[config.mk]
export PLATFORM = asap7
export DESIGN_NAME = ssd_scan
export DESIGN_NICKNAME = d
export VERILOG_FILES = /design/src/rtl/ssd_scan.sv
export SDC_FILE = /design/constraint.sdc
export NUM_CORES = 1
export LEC_CHECK = 0
export ABC_CLOCK_PERIOD_IN_PS = 470
export BUFFER_PORTS_ARGS = -buffer_cell BUFx4_ASAP7_75t_R
export CORE_MARGIN = 1
export CORE_UTILIZATION = 59
export CORNER = BC
export DETAILED_ROUTE_END_ITERATION = 8
export GPL_ROUTABILITY_DRIVEN = 0
export PLACE_DENSITY_LB_ADDON = 0.15
export SLEW_MARGIN = 20
export SYNTH_ARGS = -nofsm -noshare
export SYNTH_HDL_FRONTEND = slang
export SYNTH_SLANG_ARGS = --single-unit
[constraint.sdc]
# times in ps, capacitances in fF
create_clock -name clk -period 470 [get_ports clk]
set_input_delay 47 -clock clk [delete_from_list [all_inputs] [get_ports clk]]
set_output_delay 47 -clock clk [all_outputs]
set_load 3 [all_outputs]
[src/rtl/ssd_scan.sv]
// Four-digit multiplexed seven-segment scan driver with frame-latched shadow data and inter-digit blanking.
// Optional build macro SSD_SCAN_LEADING_ZERO_BLANK_EN blanks segments of leading zero digits.
module ssd_scan #(
  parameter int unsigned BLANK_CYCLES = 16,
  parameter bit          ACTIVE_LOW   = 1'b1
) (
  input  logic        clk,
  input  logic        rst,
  input  logic        tick_in,
  input  logic        enable,
  input  logic [15:0] data,
  input  logic [3:0]  dp_in,
  output logic [3:0]  an,
  output logic [6:0]  seg,
  output logic        dp,
  output logic        frame_start
);

  localparam logic [1:0] ST_IDLE  = 2'd0;
  localparam logic [1:0] ST_BLANK = 2'd1;
  localparam logic [1:0] ST_SHOW  = 2'd2;

  // With the gap disabled a digit change goes straight back to SHOW.
  localparam logic [1:0] ST_GAP     = (BLANK_CYCLES == 0) ? ST_SHOW : ST_BLANK;
  localparam logic [7:0] BLANK_LAST = (BLANK_CYCLES == 0) ? 8'd0 : 8'(BLANK_CYCLES - 1);

  localparam logic [3:0] AN_OFF  = ACTIVE_LOW ? 4'hF : 4'h0;
  localparam logic [6:0] SEG_OFF = ACTIVE_LOW ? 7'h7F : 7'h00;
  localparam logic       DP_OFF  = ACTIVE_LOW;

  function automatic logic [6:0] hex_seg_n(input logic [3:0] v);
    case (v)
      4'h0: return 7'h40;
      4'h1: return 7'h79;
      4'h2: return 7'h24;
      4'h3: return 7'h30;
      4'h4: return 7'h19;
      4'h5: return 7'h12;
      4'h6: return 7'h02;
      4'h7: return 7'h78;
      4'h8: return 7'h00;
      4'h9: return 7'h10;
      4'hA: return 7'h08;
      4'hB: return 7'h03;
      4'hC: return 7'h46;
      4'hD: return 7'h21;
      4'hE: return 7'h06;
      default: return 7'h0E;
    endcase
  endfunction

  logic [1:0]  state_q, state_d;
  logic [1:0]  idx_q, idx_d;
  logic [7:0]  cnt_q, cnt_d;
  logic        tick_q, tick_d;
  logic [15:0] shadow_data_q, shadow_data_d;
  logic [3:0]  shadow_dp_q, shadow_dp_d;
  logic [3:0]  an_q, an_d;
  logic [6:0]  seg_q, seg_d;
  logic        dp_q, dp_d;
  logic        frame_start_q, frame_start_d;

  logic        tick_edge;
  logic        load;
  logic        lit;
  logic        seg_blank;
  logic [3:0]  nibble;
  logic [3:0]  an_act;
  logic [6:0]  seg_act;
  logic        dp_act;

  assign tick_edge = tick_in & ~tick_q;

  // NOTE: every variable gets a default at the top of always_comb so no path leaves it unassigned and infers a latch.
  always_comb begin
    tick_d        = tick_in;
    state_d       = state_q;
    idx_d         = idx_q;
    cnt_d         = cnt_q;
    load          = 1'b0;

    if (!enable) begin
      state_d = ST_IDLE;
      idx_d   = 2'd0;
      cnt_d   = 8'd0;
    end else begin
      case (state_q)
        ST_IDLE: begin
          idx_d = 2'd0;
          if (tick_edge) begin
            load    = 1'b1;
            state_d = ST_GAP;
            cnt_d   = 8'd0;
          end
        end
        ST_BLANK: begin
          // Edges landing here are dropped on purpose; only the counter moves the FSM on.
          if (cnt_q == BLANK_LAST) begin
            state_d = ST_SHOW;
            cnt_d   = 8'd0;
          end else begin
            cnt_d = cnt_q + 8'd1;
          end
        end
        ST_SHOW: begin
          if (tick_edge) begin
            idx_d   = idx_q + 2'd1;
            state_d = ST_GAP;
            cnt_d   = 8'd0;
            load    = (idx_q == 2'd3);
          end
        end
        default: state_d = ST_IDLE;
      endcase
    end

    shadow_data_d = load ? data  : shadow_data_q;
    shadow_dp_d   = load ? dp_in : shadow_dp_q;
    frame_start_d = load;
  end

  // Outputs are decoded from next-state values so the registered pins line up with the FSM.
  always_comb begin
    lit    = (state_d == ST_SHOW);
    nibble = shadow_data_d[{idx_d, 2'b00} +: 4];
`ifdef SSD_SCAN_LEADING_ZERO_BLANK_EN
    begin
      logic [1:0] top;
      top = 2'd0;
      for (int k = 1; k < 4; k++) begin
        if (shadow_data_d[4*k +: 4] != 4'h0) top = 2'(k);
      end
      seg_blank = (idx_d > top);
    end
`else
    seg_blank = 1'b0;
`endif
    an_act  = lit ? (4'b0001 << idx_d) : 4'b0000;
    seg_act = (lit && !seg_blank) ? ~hex_seg_n(nibble) : 7'h00;
    dp_act  = lit & shadow_dp_d[idx_d];
    an_d    = ACTIVE_LOW ? ~an_act  : an_act;
    seg_d   = ACTIVE_LOW ? ~seg_act : seg_act;
    dp_d    = ACTIVE_LOW ? ~dp_act  : dp_act;
  end

  // NOTE: sequential state uses non-blocking assignments so every flop samples pre-edge values.
  always_ff @(posedge clk) begin
    if (rst) begin
      state_q       <= ST_IDLE;
      idx_q         <= 2'd0;
      cnt_q         <= 8'd0;
      tick_q        <= 1'b0;
      shadow_data_q <= 16'h0000;
      shadow_dp_q   <= 4'h0;
      an_q          <= AN_OFF;
      seg_q         <= SEG_OFF;
      dp_q          <= DP_OFF;
      frame_start_q <= 1'b0;
    end else begin
      state_q       <= state_d;
      idx_q         <= idx_d;
      cnt_q         <= cnt_d;
      tick_q        <= tick_d;
      shadow_data_q <= shadow_data_d;
      shadow_dp_q   <= shadow_dp_d;
      an_q          <= an_d;
      seg_q         <= seg_d;
      dp_q          <= dp_d;
      frame_start_q <= frame_start_d;
    end
  end

  assign an          = an_q;
  assign seg         = seg_q;
  assign dp          = dp_q;
  assign frame_start = frame_start_q;

endmodule
### Word-level counts from Yosys, hierarchy flattened

Memories as Yosys holds them, arrays and structs flattened.
Index checks and enable logic that the tools add are counted.

| word-level totals | value |
|---|---|
| output and inout bits | 13 |
| latch bits | 0 |
| word-level logic and storage cells | 55 |
| bits in registers | 46 |
| RAM bits | 0 |
| memories | 1 |
| ROM bits | 112 |

| cells by class | value |
|---|---|
| eq/ne operators | 6 |
| muxes and demuxes | 20 |
| add/subtract/negate cells | 2 |
| shift-type cells | 2 |
| bitwise operators | 8 |
| magnitude comparators | 1 |
| div/mod/pow operators | 0 |
| $mul | 0 |
| reductions and logical operators | 5 |

Memories:

| name | words | bits a word | read ports | clocked after Yosys merged registers in | wr ports | RTL line | text |
|---|---|---|---|---|---|---|---|
| (no name shown) | 16 | 7 | 1 | 0 | 0 | 32 | `case (v)` |

Operator list:

| cell | count |
|---|---|
| $mux 16 | 1 |
| $mux 8 | 2 |
| $pmux 8 s2 | 1 |
| $shiftx 16x5->4 | 1 |
| $not 7->7 | 2 |
| $mux 2 | 5 |
| $add 8x1->8 const B | 1 |
| $eq 8x4->1 const B | 1 |
| $mux 4 | 2 |
| $pmux 2 s2 | 2 |
| $mux 7 | 1 |
| $eq 2x2->1 const B | 3 |
| $mux 1 | 4 |
| $not 4->4 | 1 |
| $reduce_or 2->1 | 2 |
| $shl 1x2->4 const A | 1 |
| $lt 2x3->1 const B | 1 |
| $not 1->1 | 3 |
| $add 2x1->2 const B | 1 |
| $and 1x1->1 | 2 |
| $bmux 1 s2 | 1 |
| $eq 2x1->1 const B | 1 |
| $logic_not 2->1 | 1 |
| $ne 2x1->1 const B | 1 |
| 3 further kinds | 3 |

### Logic depth before layout (Yosys ltp)

Gate-level depths: netlist of run 1.
An unclocked memory read counts as a cell.

| depth | value |
|---|---|
| depth in word-level cells | 11 |
| gate-level depth with buffers | 10 |
| depth with buffers taken out | 8 |

### Least setup slack after synthesis of run 1

No wires, ideal clock.

| timing path | value |
|---|---|
| kind | reg2reg |
| start | register state_q[0] |
| end | register seg_q[5], in the netlist seg[5] |
| slack | 214.2 ps |
| clock period less this slack | 255.8 ps |
| library setup time | 15.1 ps |
| arrival time | 240.7 ps |
| cell stages (with the launch flop) | 10 |
| required time | 454.9 ps |
| cells stage by stage | DFFHQNx1 NAND3x1 OR3x1 AO21x2 BUFx6f OA211x2 OR3x1 NAND2x1 AND3x1 AO211x2 |

| between the ends | value |
|---|---|
| cells in the longest elaborated chain, start to end | 9 |
| elaborated cells on any way between the ends | 19 |
| classes of those cells | eq/ne (3); shift (1); mux (10); bitwise (2); reduce/logical (2); memory (1) |

RTL lines:

| element | RTL line | text |
|---|---|---|
| start, declared | 52 | `logic [1:0] state_q, state_d;` |
| start signal, assigned | 160 | `state_q <= state_d;` |
| $eq 2x2->1 / $logic_not 2->1 (equally long branches) | 87 | `case (state_q)` |
| $pmux 1 s2 | 87 |  |
| $mux 1 | 82 | `if (!enable) begin` |
| $mux 16 | 117 | `shadow_data_d = load ? data : shadow_data_q;` |
| $shiftx 16x5->4 | 125 | `nibble = shadow_data_d[{idx_d, 2'b00} +: 4];` |
| $mem_v2 16x7 | -- |  |
| $not 7->7 | 139 | `seg_act = (lit && !seg_blank) ? ~hex_seg_n(nibble) : 7'h00;` |
| $mux 7 * | 139 |  |
| $not 7->7 * | 142 | `seg_d = ACTIVE_LOW ? ~seg_act : seg_act;` |
| end signal, assigned | 167 | `seg_q <= seg_d;` |
| end, declared | 59 | `logic [6:0] seg_q, seg_d;` |

Every way passes the cells marked *; elsewhere a longest branch is shown, timed or not.
A chain may end at the register's enable or synchronous reset.

### Worst setup path in the final report of run 1

Ends and elaborated chain as after synthesis.

==> metrics, run 1 <==
outcome completed; post-synthesis compound-gate area fraction 26.0%; Vias/cell 6.46; Slew Limit Fails 0; CP dominant cell by count NAND2x1; Post-DRT Antenna Nets 0; routed wl M3 260 µm; power per cell area 8090 nW/µm²; Port Buffers 36; CTS resizes 0; Slew @ Worst Pin 120 ps; routed len/inst 1.51 µm; Switching Power 0.0000780 W; Post-DP HPWL 391 µm; Setup Buffers After CTS 0; H-Tree Level Count 2; DRT Wirelength 531 µm; syn_area_per_cell 0.133 µm²; Slowest-stage cell, CP DFFHQNx1; Antenna diodes 0; Rows 28; relative slew slack 62.4%; fill cell count 328; Top FF cell, synth DFFHQNx1; DRT iter0 DRCs 57; final hold vios 0; Placed Instances 343; CP max FO 37; largest net degree at the start of global routing 38; Final period util 66.4%; XOR/XNOR Fraction of Synth Area 0.455%; FFs w/ async S/R, synth 0%; core footprint 58.0 µm²; commonest non-fill, non-tap cells in the layout DFFHQNx1, BUFx4, NAND2x1; WL M4 34 µm; worst path required time 503 ps; Fin Clk Skew 5.30 ps; crit-path max cell delay 55 ps; largest family of logic cells by synthesized area simple AND/OR/NAND/NOR gates; Fmax 3200 MHz; hold_buf cts 0; RSZ-0062 raised after global routing no; worst skew pair latency 43 ps; Bufs and invs on worst path 0; # DRC 0; Sw Ratio 23.9%; Mapped Cells 264; Starting Density 60.8%; number of standard cells in the final layout excluding fillers 351; TritonCTS Buffers 5; VDD IR max 2.75 mV; Yosys reg bits 46; Int Pwr 0.000249 W; Yosys cell types 36; clock network fraction of total power 38.1%; boundary pin count 37; Worst Hold Depth 2; Tmin final 312 ps; setup TNS 0 ps; max_cap viols 0; Gate power share 14.9%; Worst Path Arrival 345 ps; Hold Path Class primary input to flip-flop; delay-heaviest family, CP simple AND/OR/NAND/NOR gates; Synth Net Count 288; critical path type flip-flop to flip-flop; most common cell after layout, fill and taps aside DFFHQNx1; All-Layer GR Usage 7.01%; first-pass GRT wire length 893 µm; clk sinks 46; die area 94.6 µm²; Layout area overhead 14.7%; die height 9.73 µm; simple-gate area share of the yosys netlist 28.3%; CP Capture Type flip-flop; grt ovf 0; R2R cell count 8; total stage count of the critical path 8; CTS tree built; yosys warns 1; vias in the first global route 2175; # setup viols final 0; M2 wire length 219 µm; share of layout cells above drive strength 1 43.1%; DRT Pass-1 Iters 2; Max Root-Sink Buffers 2; Mapped Area 35.2 µm²; Vias 2267; Pleak 27.5 nW; nets@finish 318; chip width 9.73 µm; crit path cell chain AND4x2 > OA21x2 > NAND2x1 > OA211x2 > OR3x1 > NAND2x1 > AND3x1 > AO211x2; Sequential Power Share 47.0%; adder-cell area share of the yosys netlist 0.372%; CTS root buf BUFx2; Critical Path Source Type flip-flop; Seq/Total Area, Yosys 38.1%; Clk pin slew, worst setup/hold paths 33 ps
flip-flops by register name (all words and copies together) (netlist names):
signal	flops
an	4
cnt_q	8
shadow_dp_q	4
state_q	2
shadow_data_q	16
idx_q	2
tick_q	1
seg	7
dp	1
frame_start	1
worst reg2reg max path: cells and delay by family (launching register included):
family	cells	stage delay, ps
DFF	1	55
and+or+nand+nor	5	143
AOI/OAI and AO/OA	3	105
stage by stage:
stage	worst slack [ps]	util [%]	total power (W)	area [µm²]	hold slack (ps)
final	158	69.7	0.000327	40.4	24.2
after global routing	149	69.7	0.000334	40.4	22.3
after CTS	162	69.7	0.000328	40.4	23.4
after detailed placement	152	67.5	0.000208	39.1	45.8
after global placement	156	67.5	0.000208	39.1	45.3
after floorplan	214	-	0.000200	35.2	44.6
logic make-up after synthesis:
logic type | count (synthesis)
DFF | 46
xor gates and xnor gates | 1
adders and majority gates | 1
and+or+nand+nor | 105
buffers and inverters | 35
AOI/OAI and AO/OA | 76
power by group through the flow:
stage	logic, W	clock network, W	registers [W]
finish	0.0000487	0.000124	0.000154
global route	0.0000506	0.000130	0.000154
CTS	0.0000487	0.000126	0.000154
detailed placement	0.0000486	0	0.000159
global placement	0.0000485	0	0.000159
floorplan	0.0000405	0	0.000159
final timing paths:
path	endpoint	start	slack, ps
min reg2reg	shadow_dp_q[2]$_SDFF_PP0_	shadow_dp_q[2]$_SDFF_PP0_	48
min	tick_q$_SDFF_PP0_	tick_in	24
max reg2reg	seg[5]$_SDFF_PP1_	state_q[0]$_SDFF_PP0_	158
max	seg[5]$_SDFF_PP1_	state_q[0]$_SDFF_PP0_	158
layout make-up:
| type | instances | area, µm² | area share [%] |
|---|---|---|---|
| well taps | 56 | 1.63 | 4.04 |
| flip-flops and latches | 46 | 13.4 | 33.2 |
| inverters | 22 | 0.962 | 2.38 |
| clock inverters | 1 | 0.0729 | 0.180 |
| repair buffers | 36 | 3.67 | 9.09 |
| clock buffers | 7 | 1.24 | 3.07 |
| multi-input cells | 183 | 19.4 | 48.1 |
layer usage:
layer / vias up / GRT usage, % / part of all wire (%)
M6: 0 / 0 / 0
M1: 974 / - / -
M4: 21 / 3.08 / 6.4
M3: 84 / 13.6 / 49
M7: - / 0 / 0
M2: 1188 / 15.4 / 41
M5: 0 / 1.98 / 3.2
synthesized netlist by cell type (2+ instances only):
cell | n | area, µm²
DFFHQNx1 | 46 | 13.4
NAND2x1 | 28 | 2.45
OA21x2 | 25 | 2.55
INVx1 | 22 | 0.962
NOR2x1 | 22 | 1.92
OA211x2 | 20 | 2.33
AND2x2 | 14 | 1.22
OR3x1 | 11 | 0.962
AND3x1 | 8 | 0.700
AO21x1 | 8 | 0.700
BUFx2 | 5 | 0.365
OAI21x1 | 5 | 0.583
AND4x2 | 4 | 0.467
AO211x2 | 4 | 0.933
AO221x1 | 4 | 0.583
NOR3x1 | 4 | 0.642
OR3x2 | 4 | 0.408
AOI211x1 | 3 | 0.525
BUFx3 | 3 | 0.262
BUFx6f | 3 | 0.437
OR2x2 | 3 | 0.262
AO21x2 | 2 | 0.204
AOI21x1 | 2 | 0.233
OR3x4 | 2 | 0.262
Power figures use the tool's default switching activity.
==> run 2: changes to the inputs <==
Settings changed: ABC_CLOCK_PERIOD_IN_PS 470 to 266, CORE_UTILIZATION 59 to 52.
Clock period 470 ps to 266 ps, I/O delays scaled along.
==> run 2 against run 1 <==
  * Utilization down 4.2 points
  * Sequential power up 76%
  * First-iteration DRC count down 7.0%
  * Via count up 7.9%
  * Clock power up 47%
  * Sequential share of layout area down 2.2 points
==> metrics, run 2 (synthesis gave the netlist of run 1 again) <==
outcome completed; top layer in use M5; Pwr Total 0.000552 W; DRT Pass-1 Iters 3; Worst Path Arrival 297 ps; Fmax 3800 MHz; TritonCTS Buffers 5; RSZ-0062 raised after global routing yes; Post-DRT Antenna Nets 0; Placed Instances 365; CP Capture Type flip-flop; CTS tree built; Clk pin slew, worst setup/hold paths 38 ps; Rows 30; Pleak 30.8 nW; total stage count of the critical path 9; Util after Layout 65.5%; power per cell area 12800 nW/µm²; most common cell after layout, fill and taps aside DFFHQNx1; commonest non-fill, non-tap cells in the layout DFFHQNx1, BUFx4, NAND2x1; first-pass GRT wire length 943 µm; share of layout cells above drive strength 1 48.6%; routed wl M3 278 µm; chip width 10.2 µm; crit path cell chain AND4x2 > OA21x2 > BUFx6f > BUFx3 > OA21x2 > AO211x2 > AND4x2 > AO221x1 > AO21x2; Post-DP HPWL 432 µm; WL M4 52 µm; H-Tree Level Count 2; die height 10.2 µm; Vias 2445; Max Root-Sink Buffers 2; VDD IR max 3.28 mV; Tmin final 263 ps; hold_buf cts 0; grt ovf 0; Bufs and invs on worst path 2; Hold Path Class primary input to flip-flop; fill cell count 367; die area 105 µm²; R2R cell count 9; Port Buffers 36; relative slew slack 85.4%; M2 wire length 245 µm; boundary pin count 37; clk sinks 46; largest net degree at the start of global routing 18; Starting Density 53.4%; max_cap viols 0; Slew @ Worst Pin 46.7 ps; hold slack 2.94 ps; nets@finish 346; Largest register FFs 16; Slew Limit Fails 0; worst path required time 300 ps; worst skew pair latency 44 ps; final hold vios 0; vias in the first global route 2180; DRT Wirelength 592 µm; Largest Register shadow_data_q; crit-path max cell delay 47 ps; core footprint 66.0 µm²; delay-heaviest family, CP compound AO/OA/AOI/OAI gates; Slowest-stage cell, CP DFFHQNx1; DRT iter0 DRCs 53; Worst Hold Depth 2; # DRC 0; routed len/inst 1.55 µm; Final period util 98.9%; All-Layer GR Usage 7.07%; Antenna diodes 0; area of the multi-input gates 19.8 µm²; critical path type flip-flop to flip-flop; Vias/cell 6.38; Reg area 13.4 µm²; Layout area overhead 22.8%; setup TNS 0 ps; Fin Clk Skew 5.93 ps; # setup viols final 0; CTS root buf BUFx2; CP max FO 15; Critical Path Source Type flip-flop; number of standard cells in the final layout excluding fillers 383
-- run 2: metrics by stage --
step | area (µm²) | worst slack (ps)
6_report | 43.3 | 2.83
5_1_grt | 43.3 | -0.108
4_1_cts | 42.1 | -0.322
3_5_place_dp | 41.0 | -0.751
3_3_place_gp | 41.0 | 1.80
2_1_floorplan | 35.2 | 10.2
-- run 2: power by group --
group / total (W) / internal (W) / switching (W)
registers: 0.000271 / 0.000268 / 0.00000277
clock network: 0.000182 / 0.0000836 / 0.0000989
logic: 0.0000984 / 0.0000513 / 0.0000471
total: 0.000552 / 0.000403 / 0.000149
-- run 2: final timing paths --
| path | start | end | slack, ps |
|---|---|---|---|
| min | tick_in | tick_q$_SDFF_PP0_ | 3 |
| min reg2reg | shadow_dp_q[0]$_SDFF_PP0_ | shadow_dp_q[0]$_SDFF_PP0_ | 47 |
| max reg2reg | state_q[0]$_SDFF_PP0_ | seg[3]$_SDFF_PP1_ | 3 |
| max | state_q[0]$_SDFF_PP0_ | seg[3]$_SDFF_PP1_ | 3 |
-- run 2: area by class of cell --
class | instances | share of cell area [%]
inverters | 22 | 2.22
multi-input cells | 184 | 45.8
clock inverters | 2 | 0.505
clock buffers | 6 | 1.85
well taps | 60 | 4.04
repair buffers | 63 | 14.6
flip-flops and latches | 46 | 31.0
-- run 2: routing by layer --
metal | up-vias | GRT usage (%)
M3 | 98 | 13.4
M7 | - | 0
M1 | 1031 | -
M6 | 0 | 0
M5 | 0 | 2.00
M2 | 1295 | 16.0
M4 | 21 | 3.21
-- run 2: what timing repair did --
item | 4_1_cts | 5_1_grt
endpoints found under the setup margin | 2 | 7
resized for setup | 1 | 3
pin swaps | 0 | 9
setup buffers | 0 | 9
cloned | 0 | 1
